This run uses the IHP SG13G2 PDK with a modified .lib file. The gates' delay, capacitance and power values were changed, so the results differ from those of the original IHP SG13G2. The other PDK files (.lef, .gds, wire RC) are unchanged.

[config.mk]
export PLATFORM = ihp-sg13g2
export DESIGN_NAME = perceptron_seq_flat
export DESIGN_NICKNAME = d
export VERILOG_FILES = /design/src/rtl/perceptron_pkg.sv /design/src/rtl/perceptron_if.sv /design/src/rtl/perceptron_sat_add.sv /design/src/rtl/perceptron_seq.sv /design/src/flat_wrapper.sv
export SDC_FILE = /design/constraint.sdc
export NUM_CORES = 1
export LEC_CHECK = 0
export BUFFER_PORTS_ARGS = -buffer_cell sg13g2_buf_2
export CORE_ASPECT_RATIO = 1.1
export CORE_MARGIN = 25
export CORE_UTILIZATION = 45
export DETAILED_ROUTE_END_ITERATION = 10
export LIB_FILES = /design/modified/sg13g2_stdcell_typ_1p20V_25C.lib
export PLACE_DENSITY = 0.63
export SLEW_MARGIN = 20
export SYNTH_ARGS = -nofsm -noshare
export SYNTH_HDL_FRONTEND = slang
export SYNTH_SLANG_ARGS = --single-unit
[constraint.sdc]
create_clock -name clk -period 5.05 [get_ports clk]
set_input_delay 1.01 -clock clk [delete_from_list [all_inputs] [get_ports clk]]
set_output_delay 1.01 -clock clk [all_outputs]
set_load 0.02 [all_outputs]
[src/rtl/perceptron_pkg.sv]
// Shared types and width helpers for the sequential perceptron.
package perceptron_pkg;

    typedef enum logic [2:0] {
        IDLE,
        MAC,
        CMP,
        UPD,
        RESP
    } state_t;

    // Headroom for N_IN products of an unsigned input times a signed weight.
    function automatic int acc_width(input int n_in, input int in_w, input int w_w);
        return in_w + w_w + $clog2(n_in) + 1;
    endfunction

endpackage

[src/rtl/perceptron_if.sv]
// Sample-in / result-out handshake bundle; master is the source/consumer side.
interface perceptron_if
    import perceptron_pkg::*;
#(
    parameter int N_IN = 3,
    parameter int IN_W = 8,
    parameter int W_W  = 16
);
    localparam int ACC_W = acc_width(N_IN, IN_W, W_W);

    logic                    in_valid;
    logic                    in_ready;
    logic [N_IN*IN_W-1:0]    in_data;
    logic                    in_train;
    logic                    in_desired;
    logic                    out_valid;
    logic                    out_ready;
    logic                    out_y;
    logic                    out_err;
    logic signed [ACC_W-1:0] out_sum;

    modport master (
        output in_valid, in_data, in_train, in_desired, out_ready,
        input  in_ready, out_valid, out_y, out_err, out_sum
    );

    modport slave (
        input  in_valid, in_data, in_train, in_desired, out_ready,
        output in_ready, out_valid, out_y, out_err, out_sum
    );
endinterface

[src/rtl/perceptron_sat_add.sv]
// Signed weight plus/minus an unsigned step, clamped to the weight's signed range.
module perceptron_sat_add #(
    parameter int IN_W = 8,
    parameter int W_W  = 16
) (
    input  logic signed [W_W-1:0] w,
    input  logic [IN_W-1:0]       d,
    input  logic                  sub,
    output logic signed [W_W-1:0] result
);
    localparam int SUM_W = ((W_W > IN_W + 1) ? W_W : IN_W + 1) + 1;
    localparam logic signed [SUM_W-1:0] W_MAX = SUM_W'({1'b0, {(W_W-1){1'b1}}});
    localparam logic signed [SUM_W-1:0] W_MIN = -W_MAX - SUM_W'(1);

    logic signed [SUM_W-1:0] w_ext;
    logic signed [SUM_W-1:0] d_ext;
    logic signed [SUM_W-1:0] sum;

    assign w_ext = SUM_W'(w);
    assign d_ext = SUM_W'({1'b0, d});
    assign sum   = sub ? (w_ext - d_ext) : (w_ext + d_ext);

    always_comb begin
        result = sum[W_W-1:0];
        if (sum > W_MAX) begin
            result = W_MAX[W_W-1:0];
        end else if (sum < W_MIN) begin
            result = W_MIN[W_W-1:0];
        end
    end
endmodule

[src/rtl/perceptron_seq.sv]
// N-input perceptron: one shared MAC over N_IN cycles, threshold compare, optional saturating update.
//   state | meaning
//   IDLE  | waiting for a sample, in_ready high
//   MAC   | accumulate x[idx]*w[idx], one input per cycle
//   CMP   | threshold compare, latch result, count training errors
//   UPD   | apply learning rule to w[idx], one weight per cycle
//   RESP  | out_valid held until consumer takes it
module perceptron_seq
    import perceptron_pkg::*;
#(
    parameter int     N_IN        = 3,
    parameter int     IN_W        = 8,
    parameter int     W_W         = 16,
    parameter int     WEIGHT_INIT = 10,
    parameter longint THRESH      = 200,
    parameter int     LR_SHIFT    = 3,
    localparam int    SEL_W       = (N_IN > 1) ? $clog2(N_IN) : 1
) (
    input  logic                  clk,
    input  logic                  reset,
    perceptron_if.slave           bus,
    output logic [15:0]           err_count,
    input  logic [SEL_W-1:0]      w_sel,
    output logic signed [W_W-1:0] w_rdata
);
    localparam int ACC_W = acc_width(N_IN, IN_W, W_W);
    // Widen the compare so thresholds beyond the accumulator range still behave.
    localparam int CMP_W = (ACC_W > 64) ? ACC_W : 64;
    localparam logic signed [CMP_W-1:0] THRESH_EXT = CMP_W'(THRESH);
    localparam logic [SEL_W-1:0]        IDX_LAST   = SEL_W'(N_IN - 1);
    localparam logic signed [W_W-1:0]   W_RESET    = W_W'(WEIGHT_INIT);

    state_t                  state;
    logic [SEL_W-1:0]        idx;
    logic [IN_W-1:0]         x_reg [N_IN];
    logic signed [W_W-1:0]   w     [N_IN];
    logic                    train_reg;
    logic                    desired_reg;
    logic signed [ACC_W-1:0] acc;

    logic [IN_W-1:0]         x_cur;
    logic signed [W_W-1:0]   w_cur;
    logic signed [W_W-1:0]   w_next;
    logic [IN_W-1:0]         d_step;
    logic signed [ACC_W-1:0] prod;
    logic                    y_now;

    always_comb begin
        x_cur = '0;
        w_cur = '0;
        for (int i = 0; i < N_IN; i++) begin
            if (idx == SEL_W'(i)) begin
                x_cur = x_reg[i];
                w_cur = w[i];
            end
        end
    end

    assign prod   = ACC_W'(signed'({1'b0, x_cur})) * ACC_W'(w_cur);
    assign y_now  = (CMP_W'(acc) >= THRESH_EXT);
    assign d_step = x_cur >> LR_SHIFT;

    perceptron_sat_add #(
        .IN_W (IN_W),
        .W_W  (W_W)
    ) u_sat_add (
        .w      (w_cur),
        .d      (d_step),
        .sub    (!desired_reg),
        .result (w_next)
    );

    always_comb begin
        w_rdata = '0;
        for (int i = 0; i < N_IN; i++) begin
            if (w_sel == SEL_W'(i)) w_rdata = w[i];
        end
    end

    always_ff @(posedge clk) begin
        if (reset) begin
            state         <= IDLE;
            idx           <= '0;
            acc           <= '0;
            train_reg     <= 1'b0;
            desired_reg   <= 1'b0;
            bus.in_ready  <= 1'b1;
            bus.out_valid <= 1'b0;
            bus.out_y     <= 1'b0;
            bus.out_err   <= 1'b0;
            bus.out_sum   <= '0;
            err_count     <= '0;
            for (int i = 0; i < N_IN; i++) begin
                w[i]     <= W_RESET;
                x_reg[i] <= '0;
            end
        end else begin
            case (state)
                IDLE: begin
                    if (bus.in_valid && bus.in_ready) begin
                        for (int i = 0; i < N_IN; i++) begin
                            x_reg[i] <= bus.in_data[i*IN_W +: IN_W];
                        end
                        train_reg    <= bus.in_train;
                        desired_reg  <= bus.in_desired;
                        acc          <= '0;
                        idx          <= '0;
                        bus.in_ready <= 1'b0;
                        state        <= MAC;
                    end
                end
                MAC: begin
                    acc <= acc + prod;
                    if (idx == IDX_LAST) begin
                        idx   <= '0;
                        state <= CMP;
                    end else begin
                        idx <= idx + SEL_W'(1);
                    end
                end
                CMP: begin
                    bus.out_y   <= y_now;
                    bus.out_err <= (y_now != desired_reg);
                    bus.out_sum <= acc;
                    if (train_reg && (y_now != desired_reg)) begin
                        if (err_count != 16'hFFFF) err_count <= err_count + 16'd1;
                        state <= UPD;
                    end else begin
                        bus.out_valid <= 1'b1;
                        state         <= RESP;
                    end
                end
                UPD: begin
                    for (int i = 0; i < N_IN; i++) begin
                        if (idx == SEL_W'(i)) w[i] <= w_next;
                    end
                    if (idx == IDX_LAST) begin
                        idx           <= '0;
                        bus.out_valid <= 1'b1;
                        state         <= RESP;
                    end else begin
                        idx <= idx + SEL_W'(1);
                    end
                end
                RESP: begin
                    if (bus.out_ready) begin
                        bus.out_valid <= 1'b0;
                        bus.in_ready  <= 1'b1;
                        state         <= IDLE;
                    end
                end
                default: state <= IDLE;
            endcase
        end
    end
endmodule

[src/flat_wrapper.sv]
// flat-port wrapper written by rule: the top's interface ports become plain ports
module perceptron_seq_flat import perceptron_pkg::*;
#(
    parameter int     N_IN        = 3,
    parameter int     IN_W        = 8,
    parameter int     W_W         = 16,
    parameter int     WEIGHT_INIT = 10,
    parameter longint THRESH      = 200,
    parameter int     LR_SHIFT    = 3,
    localparam int    SEL_W       = (N_IN > 1) ? $clog2(N_IN) : 1
)
  (clk, reset, err_count, w_sel, w_rdata, bus_in_valid, bus_in_data, bus_in_train, bus_in_desired, bus_out_ready, bus_in_ready, bus_out_valid, bus_out_y, bus_out_err, bus_out_sum);
  perceptron_if #(.N_IN(N_IN), .IN_W(IN_W), .W_W(W_W)) bus_i ();
  input  logic clk;
  input  logic reset;
  output logic [15:0] err_count;
  input  logic [SEL_W-1:0] w_sel;
  output logic signed [W_W-1:0] w_rdata;
  input wire logic [$bits(bus_i.in_valid)-1:0] bus_in_valid;
  input wire logic [$bits(bus_i.in_data)-1:0] bus_in_data;
  input wire logic [$bits(bus_i.in_train)-1:0] bus_in_train;
  input wire logic [$bits(bus_i.in_desired)-1:0] bus_in_desired;
  input wire logic [$bits(bus_i.out_ready)-1:0] bus_out_ready;
  output wire logic [$bits(bus_i.in_ready)-1:0] bus_in_ready;
  output wire logic [$bits(bus_i.out_valid)-1:0] bus_out_valid;
  output wire logic [$bits(bus_i.out_y)-1:0] bus_out_y;
  output wire logic [$bits(bus_i.out_err)-1:0] bus_out_err;
  output wire logic [$bits(bus_i.out_sum)-1:0] bus_out_sum;
  assign bus_i.in_valid = bus_in_valid;
  assign bus_i.in_data = bus_in_data;
  assign bus_i.in_train = bus_in_train;
  assign bus_i.in_desired = bus_in_desired;
  assign bus_i.out_ready = bus_out_ready;
  assign bus_in_ready = bus_i.in_ready;
  assign bus_out_valid = bus_i.out_valid;
  assign bus_out_y = bus_i.out_y;
  assign bus_out_err = bus_i.out_err;
  assign bus_out_sum = bus_i.out_sum;
  perceptron_seq #(.N_IN(N_IN), .IN_W(IN_W), .W_W(W_W), .WEIGHT_INIT(WEIGHT_INIT), .THRESH(THRESH), .LR_SHIFT(LR_SHIFT)) u_core (.clk(clk), .reset(reset), .bus(bus_i), .err_count(err_count), .w_sel(w_sel), .w_rdata(w_rdata));
endmodule
[ihp-sg13g2_excerpts/config.mk]
# From ihp-sg13g2/config.mk (excerpt)
# The design's config.mk overrides what is set with ?=.
export DONT_USE_CELLS += \
sg13g2_lgcp_1 \
sg13g2_sighold \
sg13g2_slgcp_1 \
sg13g2_dfrbp_2
export IO_PLACER_V ?= Metal2
export IO_PLACER_H ?= Metal3
export MIN_ROUTING_LAYER    ?= Metal2
export MAX_ROUTING_LAYER    ?= Metal5
[ihp-sg13g2_excerpts/tech.lef]
# From ihp-sg13g2/lef/sg13g2_tech.lef (excerpt)
LAYER Metal1
  TYPE ROUTING ;
  DIRECTION HORIZONTAL ;
  PITCH 0.42 ;
  WIDTH 0.16 ;
END Metal1
LAYER Metal2
  TYPE ROUTING ;
  DIRECTION VERTICAL ;
  PITCH 0.48 ;
  WIDTH 0.20 ;
END Metal2
LAYER Metal3
  TYPE ROUTING ;
  DIRECTION HORIZONTAL ;
  PITCH 0.42 ;
  WIDTH 0.20 ;
END Metal3
LAYER Metal4
  TYPE ROUTING ;
  DIRECTION VERTICAL ;
  PITCH 0.48 ;
  WIDTH 0.20 ;
END Metal4
LAYER Metal5
  TYPE ROUTING ;
  DIRECTION HORIZONTAL ;
  PITCH 0.42 ;
  WIDTH 0.20 ;
END Metal5
# From ihp-sg13g2/lef/sg13g2_stdcell.lef (excerpt)
SITE CoreSite
  CLASS CORE ;
  SIZE 0.48 BY 3.78 ;
END CoreSite
[ihp-sg13g2_excerpts/setRC.tcl]
# From ihp-sg13g2/setRC.tcl (excerpt)
# kohm/um and pF/um, for estimates until the routed wires are extracted.
set_layer_rc -layer Metal2 -resistance 2.53519E-03 -capacitance 1.69121E-04
set_layer_rc -layer Metal3 -resistance 1.54329E-03 -capacitance 1.82832E-04
set_layer_rc -layer Metal4 -resistance 6.31424E-04 -capacitance 1.66454E-04
set_layer_rc -layer Metal5 -resistance 6.84051E-04 -capacitance 8.57431E-05
set_wire_rc -signal -resistance 2.07259E-03 -capacitance 1.73072E-04
set_wire_rc -clock -resistance 2.48603E-03 -capacitance 1.44812E-04
[ihp-sg13g2_excerpts/modified/cells.lib]
/* Modified .lib (not the original IHP SG13G2 values) */
/* Excerpt of the modified library that the flow read. It holds, for a selection of cell families,
   the type with the most instances after synthesis of the first run. Some cells of the worst setup
   path after synthesis of the first run are included. Some of that path's arcs have their delay
   table, with only the index points near the path's slews and loads. Of an arc's conditions, only
   those that set its delay on the path are kept. The other tables are samples, cut to their first
   index points. Other cells, attributes and tables are omitted. */
/* /design/modified/sg13g2_stdcell_typ_1p20V_25C.lib (modified) */
library (sg13g2_stdcell_typ_1p20V_25C) {
  delay_model : table_lookup;
  capacitive_load_unit (1,pf);
  leakage_power_unit : "1pW";
  time_unit : "1ns";
  voltage_unit : "1V";
  nom_voltage : 1.2;
  power_lut_template (POWER_7x7ds1) {
    variable_1 : input_transition_time;
    variable_2 : total_output_net_capacitance;
  }
  lu_table_template (TIMING_DELAY_7x7ds1) {
    variable_1 : input_net_transition;
    variable_2 : total_output_net_capacitance;
  }
  power_lut_template (passive_POWER_7x1ds1) {
    variable_1 : input_transition_time;
  }
  cell (sg13g2_a21oi_1) {
    area : 9.072;
    cell_leakage_power : 61.8176;
    pin (Y) {
      direction : "output";
      function : "!((A1*A2)+B1)";
      max_capacitance : 0.3;
    }
    pin (A1) {
      direction : "input";
      capacitance : 0.00256183;
    }
    pin (A2) {
      direction : "input";
      capacitance : 0.00259207;
    }
    pin (B1) {
      direction : "input";
      capacitance : 0.00244655;
    }
  }
  cell (sg13g2_a221oi_1) {
    area : 14.5152;
    pin (Y) {
      direction : "output";
      function : "!((A1*A2)+(B1*B2)+C1)";
      max_capacitance : 0.3;
      timing () {
        related_pin : "C1";
        timing_sense : negative_unate;
        timing_type : combinational;
        when : "(!A1 * !A2 * B1 * !B2)";
        cell_fall (TIMING_DELAY_7x7ds1) {
          index_1 ("0.0186, 0.0966");
          index_2 ("0.001, 0.0234");
          values ( \
            "0.0193779, 0.0590275", \
            "0.0386896, 0.0948963" \
          );
        }
      }
    }
    pin (A1) {
      direction : "input";
      capacitance : 0.00252157;
    }
    pin (A2) {
      direction : "input";
      capacitance : 0.0025521;
    }
    pin (B1) {
      direction : "input";
      capacitance : 0.00248585;
    }
    pin (B2) {
      direction : "input";
      capacitance : 0.0025675;
    }
    pin (C1) {
      direction : "input";
      capacitance : 0.00242752;
    }
  }
  cell (sg13g2_and2_1) {
    area : 9.072;
    cell_leakage_power : 133.482;
    pin (X) {
      direction : "output";
      function : "(A*B)";
      max_capacitance : 0.3;
      timing () {
        related_pin : "A";
        timing_sense : positive_unate;
        timing_type : combinational;
        cell_rise (TIMING_DELAY_7x7ds1) {
          index_1 ("0.0186, 0.0966, 0.174");
          index_2 ("0.001, 0.0234, 0.039");
          values ( \
            "0.0477342, 0.097259, 0.128725", \
            "0.0709108, 0.121136, 0.152548", \
            "0.0861199, 0.13694, 0.168515" \
          );
        }
      }
    }
    pin (A) {
      direction : "input";
      capacitance : 0.00170352;
    }
    pin (B) {
      direction : "input";
      capacitance : 0.0016992;
    }
  }
  cell (sg13g2_buf_1) {
    area : 7.2576;
    cell_leakage_power : 62.8807;
    pin (X) {
      direction : "output";
      function : "A";
      max_capacitance : 0.3;
    }
    pin (A) {
      direction : "input";
      capacitance : 0.00235393;
    }
  }
  cell (sg13g2_buf_16) {
    area : 45.36;
    pin (X) {
      direction : "output";
      function : "A";
      max_capacitance : 4.8;
      timing () {
        related_pin : "A";
        timing_sense : positive_unate;
        timing_type : combinational;
        cell_rise (TIMING_DELAY_7x7ds1) {
          index_1 ("0.0186, 0.0966");
          index_2 ("0.001, 0.3744");
          values ( \
            "0.064365, 0.149433", \
            "0.107651, 0.194092" \
          );
        }
      }
    }
    pin (A) {
      direction : "input";
      capacitance : 0.0177319;
    }
  }
  cell (sg13g2_dfrbpq_1) {
    area : 48.9888;
    cell_leakage_power : 469.675;
    pin (Q) {
      direction : "output";
      function : "IQ";
      max_capacitance : 0.3;
      timing () {
        related_pin : "CLK";
        timing_sense : non_unate;
        timing_type : rising_edge;
        cell_rise (TIMING_DELAY_7x7ds1) {
          index_1 ("0.0186, 0.0966");
          index_2 ("0.001, 0.0234");
          values ( \
            "0.17038, 0.241496", \
            "0.211332, 0.283075" \
          );
        }
      }
    }
    pin (CLK) {
      direction : "input";
      capacitance : 0.00204956;
      internal_power () {
        rise_power (passive_POWER_7x1ds1) {
          index_1 ("0.0186, 0.0966, 0.174");
          values ( \
            "0.012041, 0.0116199, 0.0116487" \
          );
        }
      }
    }
    pin (D) {
      direction : "input";
      capacitance : 0.00105052;
    }
    pin (RESET_B) {
      direction : "input";
      capacitance : 0.00376413;
    }
    ff (IQ,IQN) {
      clear : "RESET_B'";
      clocked_on : "CLK";
      next_state : "D";
    }
  }
  cell (sg13g2_inv_1) {
    area : 5.4432;
    cell_leakage_power : 73.0837;
    pin (Y) {
      direction : "output";
      function : "!(A)";
      max_capacitance : 0.3;
      timing () {
        related_pin : "A";
        timing_sense : negative_unate;
        timing_type : combinational;
        cell_rise (TIMING_DELAY_7x7ds1) {
          index_1 ("0.0186, 0.0966, 0.174");
          index_2 ("0.001, 0.0234");
          values ( \
            "0.0191252, 0.0789541", \
            "0.0370451, 0.118462", \
            "0.0459971, 0.149758" \
          );
        }
      }
    }
    pin (A) {
      direction : "input";
      capacitance : 0.00263805;
    }
  }
  cell (sg13g2_mux2_1) {
    area : 18.144;
    cell_leakage_power : 199.535;
    pin (X) {
      direction : "output";
      function : "(!S*A0)+(S*A1)";
      max_capacitance : 0.3;
      timing () {
        related_pin : "A0";
        timing_sense : positive_unate;
        timing_type : combinational;
        cell_fall (TIMING_DELAY_7x7ds1) {
          index_1 ("0.0186, 0.0966");
          index_2 ("0.001, 0.0234, 0.039");
          values ( \
            "0.102045, 0.180197, 0.219548", \
            "0.135222, 0.214519, 0.254066" \
          );
        }
      }
    }
    pin (A0) {
      direction : "input";
      capacitance : 0.00219663;
    }
    pin (A1) {
      direction : "input";
      capacitance : 0.00227884;
    }
    pin (S) {
      direction : "input";
      capacitance : 0.00398974;
    }
  }
  cell (sg13g2_nand2_1) {
    area : 7.2576;
    cell_leakage_power : 47.1224;
    pin (Y) {
      direction : "output";
      function : "!(A*B)";
      max_capacitance : 0.3;
      timing () {
        related_pin : "A";
        timing_sense : negative_unate;
        timing_type : combinational;
        cell_rise (TIMING_DELAY_7x7ds1) {
          index_1 ("0.0186, 0.0966");
          index_2 ("0.001, 0.0234, 0.039");
          values ( \
            "0.0190831, 0.0729627, 0.109281", \
            "0.0367127, 0.108791, 0.146404" \
          );
        }
      }
      internal_power () {
        related_pin : "B";
        rise_power (POWER_7x7ds1) {
          index_1 ("0.0186, 0.0966");
          index_2 ("0.001, 0.0234");
          values ( \
            "0.00193733, 0.00208386", \
            "0.00178582, 0.00194866" \
          );
        }
      }
    }
    pin (A) {
      direction : "input";
      capacitance : 0.0026262;
    }
    pin (B) {
      direction : "input";
      capacitance : 0.00271009;
    }
  }
  cell (sg13g2_nor2_1) {
    area : 7.2576;
    cell_leakage_power : 49.7541;
    pin (Y) {
      direction : "output";
      function : "!(A+B)";
      max_capacitance : 0.3;
    }
    pin (A) {
      direction : "input";
      capacitance : 0.00246295;
    }
    pin (B) {
      direction : "input";
      capacitance : 0.00236444;
    }
  }
  cell (sg13g2_nor4_2) {
    area : 21.7728;
    pin (Y) {
      direction : "output";
      function : "!(A+B+C+D)";
      max_capacitance : 0.6;
      timing () {
        related_pin : "A";
        timing_sense : negative_unate;
        timing_type : combinational;
        cell_rise (TIMING_DELAY_7x7ds1) {
          index_1 ("0.0186, 0.0966");
          index_2 ("0.001, 0.0468, 0.078");
          values ( \
            "0.101196, 0.351364, 0.51915", \
            "0.124361, 0.375029, 0.543417" \
          );
        }
      }
    }
    pin (A) {
      direction : "input";
      capacitance : 0.00466469;
    }
    pin (B) {
      direction : "input";
      capacitance : 0.0046309;
    }
    pin (C) {
      direction : "input";
      capacitance : 0.00459437;
    }
    pin (D) {
      direction : "input";
      capacitance : 0.00448252;
    }
  }
  cell (sg13g2_o21ai_1) {
    area : 9.072;
    cell_leakage_power : 121.574;
    pin (Y) {
      direction : "output";
      function : "!((A1+A2)*B1)";
      max_capacitance : 0.3;
      timing () {
        related_pin : "A2";
        timing_sense : negative_unate;
        timing_type : combinational;
        cell_rise (TIMING_DELAY_7x7ds1) {
          index_1 ("0.0186, 0.0966");
          index_2 ("0.001, 0.0234, 0.039");
          values ( \
            "0.0625777, 0.231509, 0.346398", \
            "0.0940502, 0.269631, 0.384896" \
          );
        }
      }
    }
    pin (A1) {
      direction : "input";
      capacitance : 0.00337155;
    }
    pin (A2) {
      direction : "input";
      capacitance : 0.0033406;
    }
    pin (B1) {
      direction : "input";
      capacitance : 0.00320963;
    }
  }
  cell (sg13g2_or2_1) {
    area : 9.072;
    cell_leakage_power : 68.937;
    pin (X) {
      direction : "output";
      function : "(A+B)";
      max_capacitance : 0.3;
      timing () {
        related_pin : "B";
        timing_sense : positive_unate;
        timing_type : combinational;
        cell_rise (TIMING_DELAY_7x7ds1) {
          index_1 ("0.0966, 0.174, 0.3294");
          index_2 ("0.001, 0.0234");
          values ( \
            "0.0846373, 0.149633", \
            "0.105637, 0.171459", \
            "0.134674, 0.203896" \
          );
        }
      }
    }
    pin (A) {
      direction : "input";
      capacitance : 0.00237;
    }
    pin (B) {
      direction : "input";
      capacitance : 0.00220524;
    }
  }
  cell (sg13g2_tiehi) {
    area : 7.2576;
    cell_leakage_power : 48.7755;
    pin (L_HI) {
      direction : "output";
      function : "1";
    }
  }
  cell (sg13g2_xnor2_1) {
    area : 14.5152;
    cell_leakage_power : 220.087;
    pin (Y) {
      direction : "output";
      function : "!(A^B)";
      max_capacitance : 0.3;
      internal_power () {
        related_pin : "B";
        rise_power (POWER_7x7ds1) {
          index_1 ("0.0186, 0.0966, 0.174");
          index_2 ("0.001, 0.0234, 0.039");
          values ( \
            "0.00851149, 0.00847611, 0.00828301", \
            "0.00815069, 0.00831938, 0.00827839", \
            "0.00815666, 0.00833429, 0.00827545" \
          );
        }
      }
    }
    pin (A) {
      direction : "input";
      capacitance : 0.00522826;
    }
    pin (B) {
      direction : "input";
      capacitance : 0.00473213;
    }
  }
  cell (sg13g2_xor2_1) {
    area : 14.5152;
    pin (X) {
      direction : "output";
      function : "(A^B)";
      max_capacitance : 0.3;
      timing () {
        related_pin : "A";
        timing_sense : positive_unate;
        timing_type : combinational;
        when : "!B";
        cell_rise (TIMING_DELAY_7x7ds1) {
          index_1 ("0.0966, 0.174");
          index_2 ("0.001, 0.0234");
          values ( \
            "0.125007, 0.278103", \
            "0.153654, 0.306023" \
          );
        }
      }
    }
    pin (A) {
      direction : "input";
      capacitance : 0.0053431;
    }
    pin (B) {
      direction : "input";
      capacitance : 0.00477612;
    }
  }
}
Results with the modified .lib:
# After elaboration in Yosys (flattened, before gate mapping)

Memory sizes are Yosys's and may differ from the RTL's.
Cells that the tools add are included.

Add/subtract/negate cells: 5
Multiply operators: 1
Muxes and demuxes: 54
Bitwise gates (word level): 6
Equality and inequality tests: 15
Reductions and logical operators: 17
Order comparisons: 3

Operators by type and width:

| operator                                                         | number |
|---|---|
| two-way mux 16 bit                                               | 11 |
| one-hot mux 27 bit (2 select lines)                              | 1 |
| two-way mux 8 bit                                                | 6 |
| adder 27 x 25 -> 27 bit                                          | 1 |
| >= comparator 27 x 9 -> 1 bit (second input constant)            | 1 |
| two-way mux 27 bit                                               | 1 |
| multiplier 9 x 16 -> 25 bit                                      | 1 |
| two-way mux 1 bit                                                | 23 |
| adder 16 x 6 -> 17 bit                                           | 1 |
| greater-than comparator 17 x 16 -> 1 bit (second input constant) | 1 |
| less-than comparator 17 x 16 -> 1 bit (second input constant)    | 1 |
| two-way mux 17 bit                                               | 1 |
| subtractor 16 x 6 -> 17 bit                                      | 1 |
| adder 16 x 1 -> 16 bit (second input constant)                   | 1 |
| != test 16 bit (second input constant)                           | 1 |
| two-way mux 3 bit                                                | 5 |
| one-hot mux 3 bit (5 select lines)                               | 1 |
| AND reduction 4 bit                                              | 2 |
| equality test 3 x 2 -> 1 bit (second input constant)             | 2 |
| != test 2 x 1 -> 1 bit (second input constant)                   | 3 |
| bitwise OR 1 bit                                                 | 6 |
| AND reduction 2 bit                                              | 3 |
| AND reduction 3 bit                                              | 2 |
| nonzero test 2 bit                                               | 3 |
| other kinds (16)                                                 | 22 |

Word-level logic and storage cells: 114
Memory bits (writable): 72
Bits in registers: 81
Memories kept: 2
Input bits: 32

Memory list:

| name         | words | width | rd ports | clocked after memory_dff | write ports | line                 | RTL |
|---|---|---|---|---|---|---|---|
| u_core.w     | 3     | 16    | 3        | 0                        | 3           | perceptron_seq.sv:36 | `logic signed [W_W-1:0] w [N_IN];` |
| u_core.x_reg | 3     | 8     | 3        | 0                        | 3           | perceptron_seq.sv:35 | `logic [IN_W-1:0] x_reg [N_IN];` |

# Logic depth before layout (Yosys ltp)

Gate-level depths: netlist of the first run.

Word-level depth: 10
Gate-level depth with buffers: 37
Depth with buffers taken out: 26

# Modules after synthesis

From an unflattened synthesis of the first run, not the netlist that was laid out.

Cells, all modules: 2605
Area total of the unflattened synthesis: 31966.8 um2

Modules (own cells, without submodules):

| module             | seq. area each (um2) | times used | cells each | area each (um2) |
|---|---|---|---|---|
| perceptron_seq     | 7495.3               | 1          | 2390       | 29766.1 |
| perceptron_sat_add | 0.0                  | 1          | 215        | 2200.7 |

# Worst setup path before layout of the first run

Ideal clock, no wire load.

Path kind: register -> register
Start point: register u_core.idx[1]
End point: register u_core.acc[25]
Arrival time: 3.909 ns
Stages on the path, launching flop included: 34
Period minus slack after synthesis: 4.040 ns
Buffers on the path: 7
Data required time: 4.919 ns
Path slack: 1.010 ns
Path through: dfrbpq_1 -> buf_16 -> buf_16 -> mux2_2 -> mux2_1 -> buf_8 -> nand2_1 -> xnor2_1 -> xnor2_1 -> xnor2_1 -> xor2_1 -> xor2_1 -> mux2_1 -> buf_2 -> nor2_1 -> nor3_1 -> o21ai_1 -> a22oi_1 -> buf_4 -> a221oi_1 -> buf_2 -> nor4_2 -> nor4_2 -> o21ai_1 -> o21ai_1 -> nand3_1 -> a221oi_1 -> or2_1 -> buf_8 -> a221oi_1 -> or4_1 -> or3_1 -> a21o_1 -> a21oi_2

Cells in the longest elaborated chain, start to end: 7
Elaborated cells on any way between the ends: 12

RTL lines:

| element                                                                     | line                  | RTL |
|---|---|---|
| start, declared                                                             | perceptron_seq.sv:34  | `logic [SEL_W-1:0] idx;` |
| start signal, assigned                                                      | perceptron_seq.sv:118 | `idx <= idx + SEL_W'(1);` |
| start signal, assigned                                                      | perceptron_seq.sv:142 | `idx <= idx + SEL_W'(1);` |
| logical NOT 2 bit                                                           | perceptron_seq.sv:52  | `if (idx == SEL_W'(i)) begin` |
| two-way mux 8 bit / two-way mux 16 bit (equally long branches) (3 in a row) | perceptron_seq.sv:52  |  |
| multiplier 9 x 16 -> 25 bit *                                               | perceptron_seq.sv:59  | `assign prod = ACC_W'(signed'({1'b0, x_cur})) * ACC_W'(w_cur);` |
| adder 27 x 25 -> 27 bit *                                                   | perceptron_seq.sv:113 | `acc <= acc + prod;` |
| one-hot mux 27 bit (2 select lines) *                                       | perceptron_seq.sv:98  | `case (state)` |
| end signal, assigned                                                        | perceptron_seq.sv:113 |  |
| end, declared                                                               | perceptron_seq.sv:39  | `logic signed [ACC_W-1:0] acc;` |

Mark *: on every way between the ends. The rest lies on a longest branch, timed or not.
A chain may end at the register's enable or synchronous reset.

# Final worst setup path of the first run

Start point: register u_core.idx[0]
End point: register u_core.acc[25]

The elaborated chain is that of the path after synthesis.

# The excerpt's cells in the synthesized netlist of the first run

Cells by type:

| cell type                     | number | area of all instances (um2) |
|---|---|---|
| nand2_1                       | 321    | 2329.7 |
| nor2_1                        | 236    | 1712.8 |
| o21ai_1                       | 206    | 1868.8 |
| xnor2_1                       | 202    | 2932.1 |
| a21oi_1                       | 189    | 1714.6 |
| buf_1                         | 176    | 1277.3 |
| dfrbpq_1                      | 153    | 7495.3 |
| mux2_1                        | 88     | 1596.7 |
| xor2_1                        | 55     | 798.3 |
| inv_1                         | 49     | 266.7 |
| a221oi_1                      | 44     | 638.7 |
| and2_1                        | 38     | 344.7 |
| or2_1                         | 28     | 254.0 |
| buf_16                        | 6      | 272.2 |
| nor4_2                        | 2      | 43.5 |
| tiehi                         | 1      | 7.3 |
| types not in the excerpt (25) | 605    | 7142.9 |
| all cells                     | 2399   | 30695.6 |

# Worst setup path after synthesis of the first run, arc by arc

Ideal clock, no wire load.

Path kind: register -> register
Clock arrival at the launching flip-flop: 0.0000 ns

Arcs:

| cell type       | timing arc | edge in and out | input transition (ns) | fanout | load capacitance (pF) | arc delay (ns) | output arrival (ns) |
|---|---|---|---|---|---|---|---|
| dfrbpq_1        | CLK -> Q   | rise -> rise    | 0.0000                | 1      | 0.0180                | 0.2146         | 0.2146 |
| buf_16          | A -> X     | rise -> rise    | 0.0899                | 9      | 0.0649                | 0.1187         | 0.3333 |
| buf_16          | A -> X     | rise -> rise    | 0.0379                | 10     | 0.0436                | 0.0848         | 0.4181 |
| mux2_2          | S -> X     | rise -> fall    | 0.0295                | 3      | 0.0072                | 0.1841         | 0.6022 |
| mux2_1          | A0 -> X    | fall -> fall    | 0.0453                | 1      | 0.0088                | 0.1406         | 0.7428 |
| buf_8           | A -> X     | fall -> fall    | 0.0543                | 10     | 0.0293                | 0.1036         | 0.8464 |
| nand2_1         | A -> Y     | fall -> rise    | 0.0318                | 2      | 0.0073                | 0.0382         | 0.8846 |
| xnor2_1         | A -> Y     | rise -> rise    | 0.0376                | 1      | 0.0048                | 0.1057         | 0.9903 |
| xnor2_1         | B -> Y     | rise -> rise    | 0.0927                | 2      | 0.0077                | 0.1370         | 1.1272 |
| xnor2_1         | A -> Y     | rise -> rise    | 0.1178                | 3      | 0.0102                | 0.1657         | 1.2930 |
| xor2_1          | A -> X     | rise -> rise    | 0.1411                | 4      | 0.0154                | 0.2394         | 1.5323 |
| xor2_1          | B -> X     | rise -> rise    | 0.1838                | 1      | 0.0040                | 0.1692         | 1.7015 |
| [10 not listed] | -          | -               | -                     | -      | -                     | -              | - |
| nor4_2          | A -> Y     | fall -> rise    | 0.0463                | 1      | 0.0035                | 0.1229         | 2.7527 |
| o21ai_1         | A1 -> Y    | rise -> fall    | 0.0859                | 3      | 0.0110                | 0.1230         | 2.8757 |
| o21ai_1         | A2 -> Y    | fall -> rise    | 0.0936                | 2      | 0.0045                | 0.1206         | 2.9963 |
| nand3_1         | B -> Y     | rise -> fall    | 0.0974                | 2      | 0.0051                | 0.0888         | 3.0850 |
| a221oi_1        | B1 -> Y    | fall -> rise    | 0.0622                | 3      | 0.0082                | 0.1352         | 3.2203 |
| or2_1           | B -> X     | rise -> rise    | 0.1319                | 1      | 0.0091                | 0.1177         | 3.3380 |
| buf_8           | A -> X     | rise -> rise    | 0.0490                | 3      | 0.0104                | 0.0854         | 3.4234 |
| a221oi_1        | C1 -> Y    | rise -> fall    | 0.0234                | 1      | 0.0024                | 0.0230         | 3.4465 |
| or4_1           | B -> X     | fall -> fall    | 0.0502                | 2      | 0.0054                | 0.2048         | 3.6513 |
| or3_1           | C -> X     | fall -> fall    | 0.0487                | 1      | 0.0024                | 0.1256         | 3.7770 |
| a21o_1          | A2 -> X    | fall -> fall    | 0.0319                | 1      | 0.0051                | 0.0906         | 3.8676 |
| a21oi_2         | A2 -> Y    | fall -> rise    | 0.0268                | 1      | 0.0010                | 0.0416         | 3.9092 |

Arrival time: 3.9092 ns
Data required time: 4.9187 ns
Path slack: 1.0095 ns

Results with the modified .lib:
==> results by group, run 1 <==
Pwr
  – Switch Pwr: 1.452 mW
  – Sw Share: 0.3040
  – Clock share of power: 0.237
  – Total power: 4.775 mW
  – PwrDens: 145.5 nW/um2
  – Sequential share of power: 0.420
  – Internal power: 3.321 mW
  – Max IR drop VDD: 6.812 mV
  – LEAKAGE: 1886 nW
  – Gate power share: 0.344

Setup path
  – Cell mode on critical path: a21o_1
  – Worst setup SP type: flop
  – Critical path required time: 5.38 ns
  – WP data arrival: 5.02 ns
  – Worst-path fanout max: 8
  – Endpoint class of the critical path: flop
  – Kind of critical path: reg -> reg
  – CP max stage delay: 0.32 ns
  – CP max-delay cell: dfrbpq_1

Die
  – Tapcell Cnt: 0
  – Initial Utilization: 0.4545
  – CORE AREA: approximately 68000 um2
  – Die boundary height: around 320 um
  – FP Rows: 72
  – Die area: between 90000 and 100000 um2
  – Ports: between 90 and 100
  – Die width: 299.0 um

STA
  – Final Hold Viols: 0
  – Worst slew margin: 0.8287
  – Final period util: 0.9291
  – Total negative slack: 0 ns
  – Max frequency: 213.1 MHz
  – Final Skew: 0.01871 ns
  – Final min period: 4.692 ns
  – Final worst slack: about 0.36 ns
  – Worst-Margin Slew: 0.4295 ns
  – Fin. max-slew vios: 0
  – Pins over their fanout limit: 1
  – Final setup viols: 0

Synth
  – Top post-synthesis cells by area: dfrbpq_1, xnor2_1, nand2_1
  – Register bit total from synthesis: roughly 150
  – Mapped Cells: 2399
  – Synth cell types: 41
  – Top FF cell, synth: dfrbpq_1
  – Syn avg cell area: between 10 and 15 um2
  – Warnings, synthesis: 1
  – Sequential share of the synthesized area: 0.2442
  – Post-Syn Area: 30700 um2
  – Synth area leader: dfrbpq_1
  – Post-synth top area share: 0.2442

Flow run
  – Maxcap violations: 0

Run status
  – Status: finished, violations left
  – Violated checks: fanout limit

Global routing
  – GR Util Metal2: 0.2208
  – Grt Metal4 use: 0.004475
  – All-layer global routing usage: 0.09068
  – Vias in the first global route: 16430
  – Initial antenna violation count: 0
  – First-pass GRT wire length: 105000 um
  – Total grt overflow: 0
  – Metal3 Use GR: 0.1458
  – Largest net degree at the start of global routing: 17
  – Global route hottest layer: Metal2

Layout
  – Most flop-heavy register: u_core.w
  – Share of cells above drive strength 1: 0.08779
  – Filler cell count: between 4000 and 5000
  – Post-Layout Inst Area: 32810 um2
  – # diodes: 0
  – Synth-to-Final Area Change: 6.874%
  – Largest regs: u_core.w: 48 flops, u_core.acc: 27 flops, u_core.bus.out_sum: 27 flops
  – Max reg flops: 48
  – Layout Nets: 2681

CTS
  – TritonCTS Buffers: 49
  – Root Buffer: buf_8
  – Worst-path clk slew: about 0.030 ns
  – Clock Sinks: 153
  – CTS H-tree depth: 5
  – CTS Buffer Depth: 3
  – CTS tree: done
  – Worst skew pair latency: ~0.46 ns

Detailed routing
  – Initial DRC Count: 1017
  – Wirelength per Cell: 25.45 um
  – Detail Route Antenna Nets: 0
  – Final WL: 67530 um
  – Vias per cell: between 6 and 7
  – Via count: 16720
  – Total iterations of the first detailed-routing run: 5
  – DRC Markers: 0

Worst hold path
  – Min-Delay Path Class: reg -> reg

Placed design
  – DP Worst Slack: 0.1955 ns
  – Post-DP HPWL: 55980 um
  – PortBufs: 94
  – DP Area: ~31000 um2
  – RePlAce Congestion: 0.5361
## synth_stat cells (46+ instances only)
cell,count
nand2_1,321
mux2_1,88
a21oi_1,189
xor2_1,55
dfrbpq_1,153
buf_2,47
nor2b_1,60
xnor2_1,202
a22oi_1,106
inv_1,49
nand3_1,58
buf_1,176
nor3_1,46
nor2_1,236
o21ai_1,206
## worst max-delay path: cells and delay by family (launching register included)
family / cells / cell delay [ns]
XOR/XNOR: 4 / 0.96
AO/OA/AOI/OAI: 10 / 1.25
buffers and inverters: 3 / 0.52
flip-flops: 1 / 0.32
AND/OR/NAND/NOR: 11 / 1.38
multiplexers: 1 / 0.14
## path summary, 6_finish.rpt
| kind | slack [ns] | to | startpoint | cells after the start |
|---|---|---|---|---|
| worst max-delay path | 0.36 | u_core.acc[25] | u_core.idx[0] | 29 |
| worst min-delay path | 0.29 | u_core.bus.out_sum[22] | u_core.bus.out_sum[22] | 2 |
| worst min register to register | 0.29 | u_core.bus.out_sum[22] | u_core.bus.out_sum[22] | 2 |
| worst max register to register | 0.36 | u_core.acc[25] | u_core.idx[0] | 29 |
## per-layer routing
| metal | share of wire | routed length, um |
|---|---|---|
| Metal4 | 0.053 | 3560 |
| Metal2 | 0.51 | 34360 |
| Metal5 | 0.00044 | 30 |
| Metal3 | 0.44 | 29590 |
## power by group through the flow
stage | sequential (mW) | clock, mW | combinational, mW
finish | 2.00 | 1.13 | 1.64
global route | 2.01 | 1.21 | 1.81
CTS | 2.00 | 1.15 | 1.60
detailed placement | 2.02 | 0 | 1.59
global placement | 2.02 | 0 | 1.56
floorplan | 1.98 | 0 | 1.37
## logic make-up (layout without fill, tap and decap cells)
kind of cell | Yosys count | in the layout | share of synthesized area
buf+inv | 351 | 454 | 0.1190
mux | 110 | 110 | 0.06632
xor+xnor | 257 | 257 | 0.1215
compound gates | 588 | 588 | 0.1931
flops | 153 | 153 | 0.2442
other cells | 1 | 153 | 0.0002364
simple gates | 939 | 939 | 0.2556
## layout make-up
class / count / area [um2] / area share
clock buffers: 56 / 1555 / 0.04739
flip-flops and latches: 153 / 7495 / 0.2284
tie cells: 153 / 1110 / 0.03384
multi-input cells: 1894 / 19550 / 0.5958
inverters: 51 / 284.9 / 0.008682
repair buffers: 347 / 2816 / 0.08583
## stage by stage
step,hold slack [ns],cells,util
floorplan,0.2682,2551,-
global placement,0.2773,2565,0.4577
detailed placement,0.2841,2565,0.4577
CTS,0.2931,2621,0.4808
global route,0.3011,2654,0.4858
finish,0.2902,2654,0.4858
## placed cells by master (no fill, tap or decap), types with 60 or more instances in the layout
cell type / Yosys / final
nand2_1: 321 / 321
nor2_1: 236 / 235
buf_1: 176 / 218
o21ai_1: 206 / 206
xnor2_1: 202 / 202
a21oi_1: 189 / 189
dfrbpq_1: 153 / 153
tiehi: 1 / 153
buf_2: 47 / 130
a22oi_1: 106 / 106
mux2_1: 88 / 87
nor2b_1: 60 / 60
## repair_timing
action                                  4_1_cts  5_1_grt
hold buffers                                  0        0
setup buffers                                 0       33
endpoints found under the setup margin        0        2
gates resized for setup                       0       24
Note: power is estimated with default switching activity, not from simulation.
==> inputs of run 2 (changes only) <==
==> constraint.sdc (replaced) <==
create_clock -name clk -period 5.1 [get_ports clk]
set_input_delay 1.02 -clock clk [delete_from_list [all_inputs] [get_ports clk]]
set_output_delay 1.02 -clock clk [all_outputs]
set_load 0.02 [all_outputs]
Results with the modified .lib:
==> run 2 against run 1 <==
The flow still finishes with violations (fanout limit). Worst setup slack got worse by 0.015 ns. Clock skew increased by 0.0016 ns. Cell count decreased by 0.57%. Clock power about the same. Combinational power decreased by 2%.
==> results by group, run 2 (same netlist as run 1, synthesis figures left out) <==
Run status
  – Status: finished, violations left
  – Violated checks: fanout limit

Layout
  – Area of the multi-input gates: 19560 um2 (about the same)
  – Max reg flops: 48 (unchanged)
  – Reg area: 7497 um2 (about the same)
  – Largest regs: u_core.w: 48 flops, u_core.acc: 27 flops, u_core.bus.out_sum: 27 flops
  – # diodes: 0 (unchanged)
  – Filler cell count: 4218 (+0.72%)
  – Commonest cells after routing, fill and taps aside: nand2_1, nor2_1, buf_1
  – Most flop-heavy register: u_core.w
  – Share of cells above drive strength 1: 0.08602 (-0.001775)
  – Most common cell after layout, fill and taps aside: nand2_1
  – Synth-to-Final Area Change: 6.454%
  – Layout Nets: 2666 (-0.56%)

CTS
  – TritonCTS Buffers: 49 (unchanged)
  – Clock Sinks: 153 (unchanged)
  – CTS H-tree depth: 5 (unchanged)
  – CTS tree: done
  – Root Buffer: buf_8
  – Cts-stage hold buffer count: 0 (unchanged)
  – CTS Buffer Depth: 3 (unchanged)
  – Worst skew pair latency: 0.47 ns (about the same)
  – Worst-path clk slew: 0.03 ns (about the same)

Placed design
  – PortBufs: 94 (unchanged)
  – Post-DP HPWL: 54620 um (-2.4%)
  – RePlAce Congestion: 0.5201 (-3.0%)

Detailed routing
  – Total iterations of the first detailed-routing run: 5 (unchanged)
  – Metal2 wire length: 33740 um (-1.8%)
  – Initial DRC Count: 1041 (+2.4%)
  – Via count: 16450 (-1.6%)
  – DRC Markers: 0 (unchanged)
  – Wirelength per Cell: 25.10 um (-1.4%)
  – Final WL: 66230 um (-1.9%)
  – Vias per cell: 6.233 (-1.1%)
  – WL Metal3: 29300 um (-0.96%)
  – Detail Route Antenna Nets: 0 (unchanged)
  – Metal4 wire length: 3150 um (-12%)

STA
  – Final period util: 0.9328 (+0.003656)
  – Final Hold Viols: 0 (unchanged)
  – Final Skew: 0.02036 ns (+0.001643 ns)
  – Pins over their fanout limit: 1 (unchanged)
  – Final setup viols: 0 (unchanged)
  – Fin. max-slew vios: 0 (unchanged)
  – Worst slew margin: 0.8387 (+0.009983)
  – Worst-Margin Slew: 0.4045 ns (-0.02503 ns)
  – Total negative slack: 0 ns (unchanged)
  – Max frequency: 210.2 MHz (-1.4%)
  – Final min period: 4.757 ns (+0.06510 ns)

Setup path
  – Worst-path fanout max: 8 (unchanged)
  – Endpoint class of the critical path: flop
  – Cell mode on critical path: o21ai_1
  – WP data arrival: 5.08 ns (+0.06 ns)
  – CP max-delay cell: dfrbpq_1
  – Worst setup SP type: flop
  – Critical path required time: 5.42 ns (+0.04 ns)
  – CP max stage delay: 0.30 ns (-0.02 ns)
  – Kind of critical path: reg -> reg

Die
  – Ports: 95 (unchanged)
  – Die width: 299.0 um (unchanged)
  – CORE AREA: 67540 um2 (unchanged)
  – Tapcell Cnt: 0 (unchanged)
  – FP Rows: 72 (unchanged)
  – Die boundary height: 323.9 um (unchanged)
  – Die area: 96870 um2 (unchanged)
  – Initial Utilization: 0.4545 (unchanged)

Global routing
  – First-pass GRT wire length: 103400 um (-1.6%)
  – Vias in the first global route: 16060 (-2.3%)
  – All-layer global routing usage: 0.08874 (-0.001940)
  – Total grt overflow: 0 (unchanged)
  – Grt Metal4 use: 0.002909 (-0.001566)
  – Initial antenna violation count: 0 (unchanged)
  – Largest net degree at the start of global routing: 17 (unchanged)
  – GR Util Metal2: 0.2190 (-0.001790)
  – Global route hottest layer: Metal2
  – Metal3 Use GR: 0.1415 (-0.004261)

Pwr
  – PwrDens: 144.2 nW/um2 (-0.95%)
  – LEAKAGE: 1891 nW (+0.26%)
  – Total power: 4.711 mW (-1.3%)
  – Max IR drop VDD: 2.770 mV (-59%)

Flow run
  – Maxcap violations: 0 (unchanged)

Worst hold path
  – Min-Delay Path Class: reg -> reg
==> run 2: power by group <==
part / switching, mW / total, mW / internal [mW]
registers: 0.0651 / 1.98 / 1.92
logic: 0.971 / 1.60 / 0.634
clock network: 0.391 / 1.12 / 0.730
==> run 2: layout make-up <==
type                    count  area share
multi-input cells        1894      0.5985
flip-flops and latches    153      0.2294
repair buffers            332     0.08183
clock buffers              56     0.04758
tie cells                 153     0.03398
inverters                  51    0.008716
==> run 2: layer usage <==
layer | vias up | share of wire
Metal5 | - | 0.00056
Metal4 | 6 | 0.048
Metal3 | 475 | 0.44
Metal2 | 7406 | 0.51
Metal1 | 8562 | -
==> run 2: critical path, delay by kind of cell, from the launching register on <==
kind	cells	cell delay, ns
XOR/XNOR	5	1.11
AND/OR/NAND/NOR	7	0.66
buffers and inverters	7	0.98
AO/OA/AOI/OAI	13	1.59
flip-flops	1	0.30
==> run 2: through the flow <==
stage	instances	hold WS (ns)	worst slack (ns)	cell area (um2)	util
after detailed placement	2551	0.2810	0.2486	30810	0.4561
after global routing	2639	0.3037	-0.008357	32680	0.4839
after global placement	2551	0.2794	0.3694	30810	0.4561
final	2639	0.2880	0.3428	32680	0.4839
after CTS	2607	0.2891	0.2338	32360	0.4792
after floorplan	2551	0.2682	1.060	31800	-
==> run 2: timing repair <==
item,CTS,global route
setup buffers,0,32
endpoints found under the setup margin,0,7
gates resized for setup,0,22
==> run 2: worst paths after layout <==
kind	start	end	slack, ns	depth (start not counted)
setup / recovery	u_core.idx[0]	u_core.acc[25]	0.34	32
hold / removal	u_core.train_reg	u_core.train_reg	0.29	2
setup reg to reg	u_core.idx[0]	u_core.acc[25]	0.34	32
hold reg to reg	u_core.train_reg	u_core.train_reg	0.29	2
==> inputs of run 3 (changes only) <==
==> constraint.sdc (replaced) <==
create_clock -name clk -period 5.1 [get_ports clk]
set_input_delay 1.02 -clock clk [delete_from_list [all_inputs] [get_ports clk]]
set_output_delay 1.02 -clock clk [all_outputs]
set_load 0.01 [all_outputs]
Results with the modified .lib:
==> run 3 against run 2 <==
The run still ends with fanout limit unresolved. Combinational power is essentially flat. Design area fell by 0.49%. Cell count is 0.72% lower. Flip-flop and latch count unchanged. Maximum frequency shrank 2.1%.
==> results by group, run 3 (same netlist as run 1, synthesis figures left out) <==
Run status
  – Status: finished, violations left
  – Violated checks: fanout limit

Placed design
  – Post-DP HPWL: 54830 um (+0.39%)
  – RePlAce Congestion: 0.5349 (+2.8%)
  – DP Worst Slack: 0.2771 ns (+0.02848 ns)
  – PortBufs: 94 (unchanged)
  – DP Cell Count: 2549 (-0.078%)
  – DP Area: 30800 um2 (about the same)

Setup path
  – Worst-case reg-to-reg path depth: 29 (-9.4%)
  – Cell family with most CP delay: compound AO/OA/AOI/OAI gates
  – Kind of critical path: reg -> reg
  – CP max stage delay: 0.28 ns (-0.02 ns)
  – Worst setup SP type: flop
  – Crit Reg-Reg Endpoint: u_core.acc[25]
  – CP max-delay cell: xnor2_1
  – WP data arrival: 5.19 ns (+0.11 ns)
  – R2R Setup Slk: 0.24 ns (-0.10 ns)
  – Endpoint class of the critical path: flop
  – Number of buffers and inverters on the critical path: 3 (-4)
  – FF-to-FF Start: u_core.idx[1]
  – Stages on worst setup path: 29 (-9.4%)
  – Critical path required time: 5.43 ns (about the same)
  – Worst-path fanout max: 7 (-1)

Die
  – Initial Utilization: 0.4545 (unchanged)
  – FP Rows: 72 (unchanged)
  – Tapcell Cnt: 0 (unchanged)
  – Die width: 299.0 um (unchanged)
  – Die area: 96870 um2 (unchanged)
  – Ports: 95 (unchanged)
  – CORE AREA: 67540 um2 (unchanged)
  – Die boundary height: 323.9 um (unchanged)

Worst hold path
  – Min-Delay Path Class: reg -> reg
  – Worst hold endpoint: u_core.train_reg
  – Hold_sp: u_core.train_reg
  – Hold path cells: 2 (unchanged)

Global routing
  – All-layer global routing usage: 0.08951 (+0.0007681)
  – Initial antenna violation count: 0 (unchanged)
  – Vias in the first global route: 16030 (-0.19%)
  – Largest net degree at the start of global routing: 17 (unchanged)
  – First-pass GRT wire length: 103900 um (+0.48%)
  – Total grt overflow: 0 (unchanged)

STA
  – Fin. max-slew vios: 0 (unchanged)
  – Final min period: 4.860 ns (+0.1024 ns)
  – Final Skew: 0.01914 ns (-0.001215 ns)
  – Final setup viols: 0 (unchanged)
  – Pins over their fanout limit: 1 (unchanged)
  – Final hold slack: 0.2867 ns (-0.001290 ns)
  – Final worst slack: 0.2404 ns (-0.1024 ns)
  – Final period util: 0.9529 (+0.02007)
  – Max frequency: 205.8 MHz (-2.1%)
  – Final Hold Viols: 0 (unchanged)
  – Worst-Margin Slew: 0.3783 ns (-0.02615 ns)
  – Worst slew margin: 0.8491 (+0.01043)

Detailed routing
  – Total iterations of the first detailed-routing run: 5 (unchanged)
  – Wirelength per Cell: 25.48 um (+1.5%)
  – Via count: 16640 (+1.1%)
  – DRC Markers: 0 (unchanged)
  – Final WL: 66760 um (+0.79%)
  – Vias per cell: 6.350 (+1.9%)
  – Initial DRC Count: 1148 (+10%)
  – Detail Route Antenna Nets: 0 (unchanged)

Layout
  – Share of cells above drive strength 1: 0.08397 (-0.002048)
  – Cell Count, Final, Fillers Out: 2620 (-0.72%)
  – Most flop-heavy register: u_core.w
  – Synth-to-Final Area Change: 5.934%
  – Largest regs: u_core.w: 48 flops, u_core.acc: 27 flops, u_core.bus.out_sum: 27 flops
  – Most common cell after layout, fill and taps aside: nand2_1
  – Post-Layout Inst Area: 32520 um2 (-0.49%)
  – Max reg flops: 48 (unchanged)
  – # diodes: 0 (unchanged)
  – Layout Nets: 2647 (-0.71%)
  – Commonest cells after routing, fill and taps aside: nand2_1, nor2_1, o21ai_1

Pwr
  – Switch Pwr: 1.444 mW (+1.2%)
  – Gate power share: 0.339 (-0.002)
  – LEAKAGE: 1906 nW (+0.79%)
  – PwrDens: 145.2 nW/um2 (+0.71%)
  – Clock share of power: 0.241 (+0.003)
  – Sequential share of power: 0.420 (about the same)
  – Max IR drop VDD: 5.356 mV (+93%)
  – Sw Share: 0.3059 (+0.002982)
  – Internal power: 3.275 mW (-0.21%)
  – Total power: 4.721 mW (+0.22%)

CTS
  – TritonCTS Buffers: 49 (unchanged)
  – Root Buffer: buf_8
  – Cts-stage hold buffer count: 0 (unchanged)
  – CTS tree: done
  – Worst skew pair latency: 0.47 ns (about the same)
  – Clock Sinks: 153 (unchanged)
  – CTS Buffer Depth: 3 (unchanged)
  – CTS H-tree depth: 5 (unchanged)
  – Worst-path clk slew: 0.03 ns (about the same)

Flow run
  – Maxcap violations: 0 (unchanged)
==> run 3: changes by cell type in the layout (fill, tap and decap cells not counted), sizes merged <==
cell  change
buf      -19
==> run 3: final cells by class <==
type / instances / area [um2]
sequential: 153 / 7495
fill: 4186 / 35020
tie: 153 / 1110
inverter: 51 / 284.9
clock buffer: 56 / 1555
timing repair buffer: 313 / 2511
multi-input combinational: 1894 / 19560
==> run 3: worst max path at each step <==
stage	from	end	slack [ns]
finish	u_core.idx[1]	u_core.acc[25]	0.24
global route	u_core.idx[1]	u_core.acc[25]	-0.008
CTS	u_core.idx[1]	u_core.acc[25]	0.24
detailed placement	u_core.idx[1]	u_core.acc[25]	0.28
global placement	u_core.idx[1]	u_core.acc[25]	0.31
floorplan	u_core.idx[1]	u_core.acc[25]	1.06
==> run 3: per-layer routing <==
| layer | vias up | wire length (um) | GRT usage |
|---|---|---|---|
| Metal1 | 8516 | - | - |
| Metal2 | 7587 | 33340 | 0.2158 |
| Metal3 | 525 | 29810 | 0.1452 |
| Metal4 | 8 | 3567 | 0.004923 |
| Metal5 | - | 36 | 0 |
==> run 3: repair_timing <==
action / 4_1_cts / 5_1_grt
setup endpoints to repair: 0 / 2
setup buffers: 0 / 15
gates resized for setup: 0 / 12
==> run 3: metrics by stage <==
| step | util | setup TNS, ns |
|---|---|---|
| after floorplan | - | 0 |
| after CTS | 0.4790 | 0 |
| after global placement | 0.4560 | 0 |
| final | 0.4815 | 0 |
| after global routing | 0.4815 | -0.007937 |
| after detailed placement | 0.4560 | 0 |
==> run 3: power by group through the flow <==
stage | combinational, mW | clock, mW | sequential (mW)
floorplan | 1.35 | 0 | 1.96
global placement | 1.53 | 0 | 2.00
detailed placement | 1.56 | 0 | 2.00
CTS | 1.57 | 1.16 | 1.98
global route | 1.76 | 1.22 | 1.99
finish | 1.60 | 1.14 | 1.98
==> run 3: worst register-to-register path: cells and delay by family (launching register included) <==
kind / cells / stage delay [ns]
AO/OA/AOI/OAI: 9 / 1.24
XOR/XNOR: 4 / 0.92
buffers and inverters: 3 / 0.55
flip-flops: 1 / 0.25
multiplexers: 3 / 0.63
AND/OR/NAND/NOR: 10 / 1.16
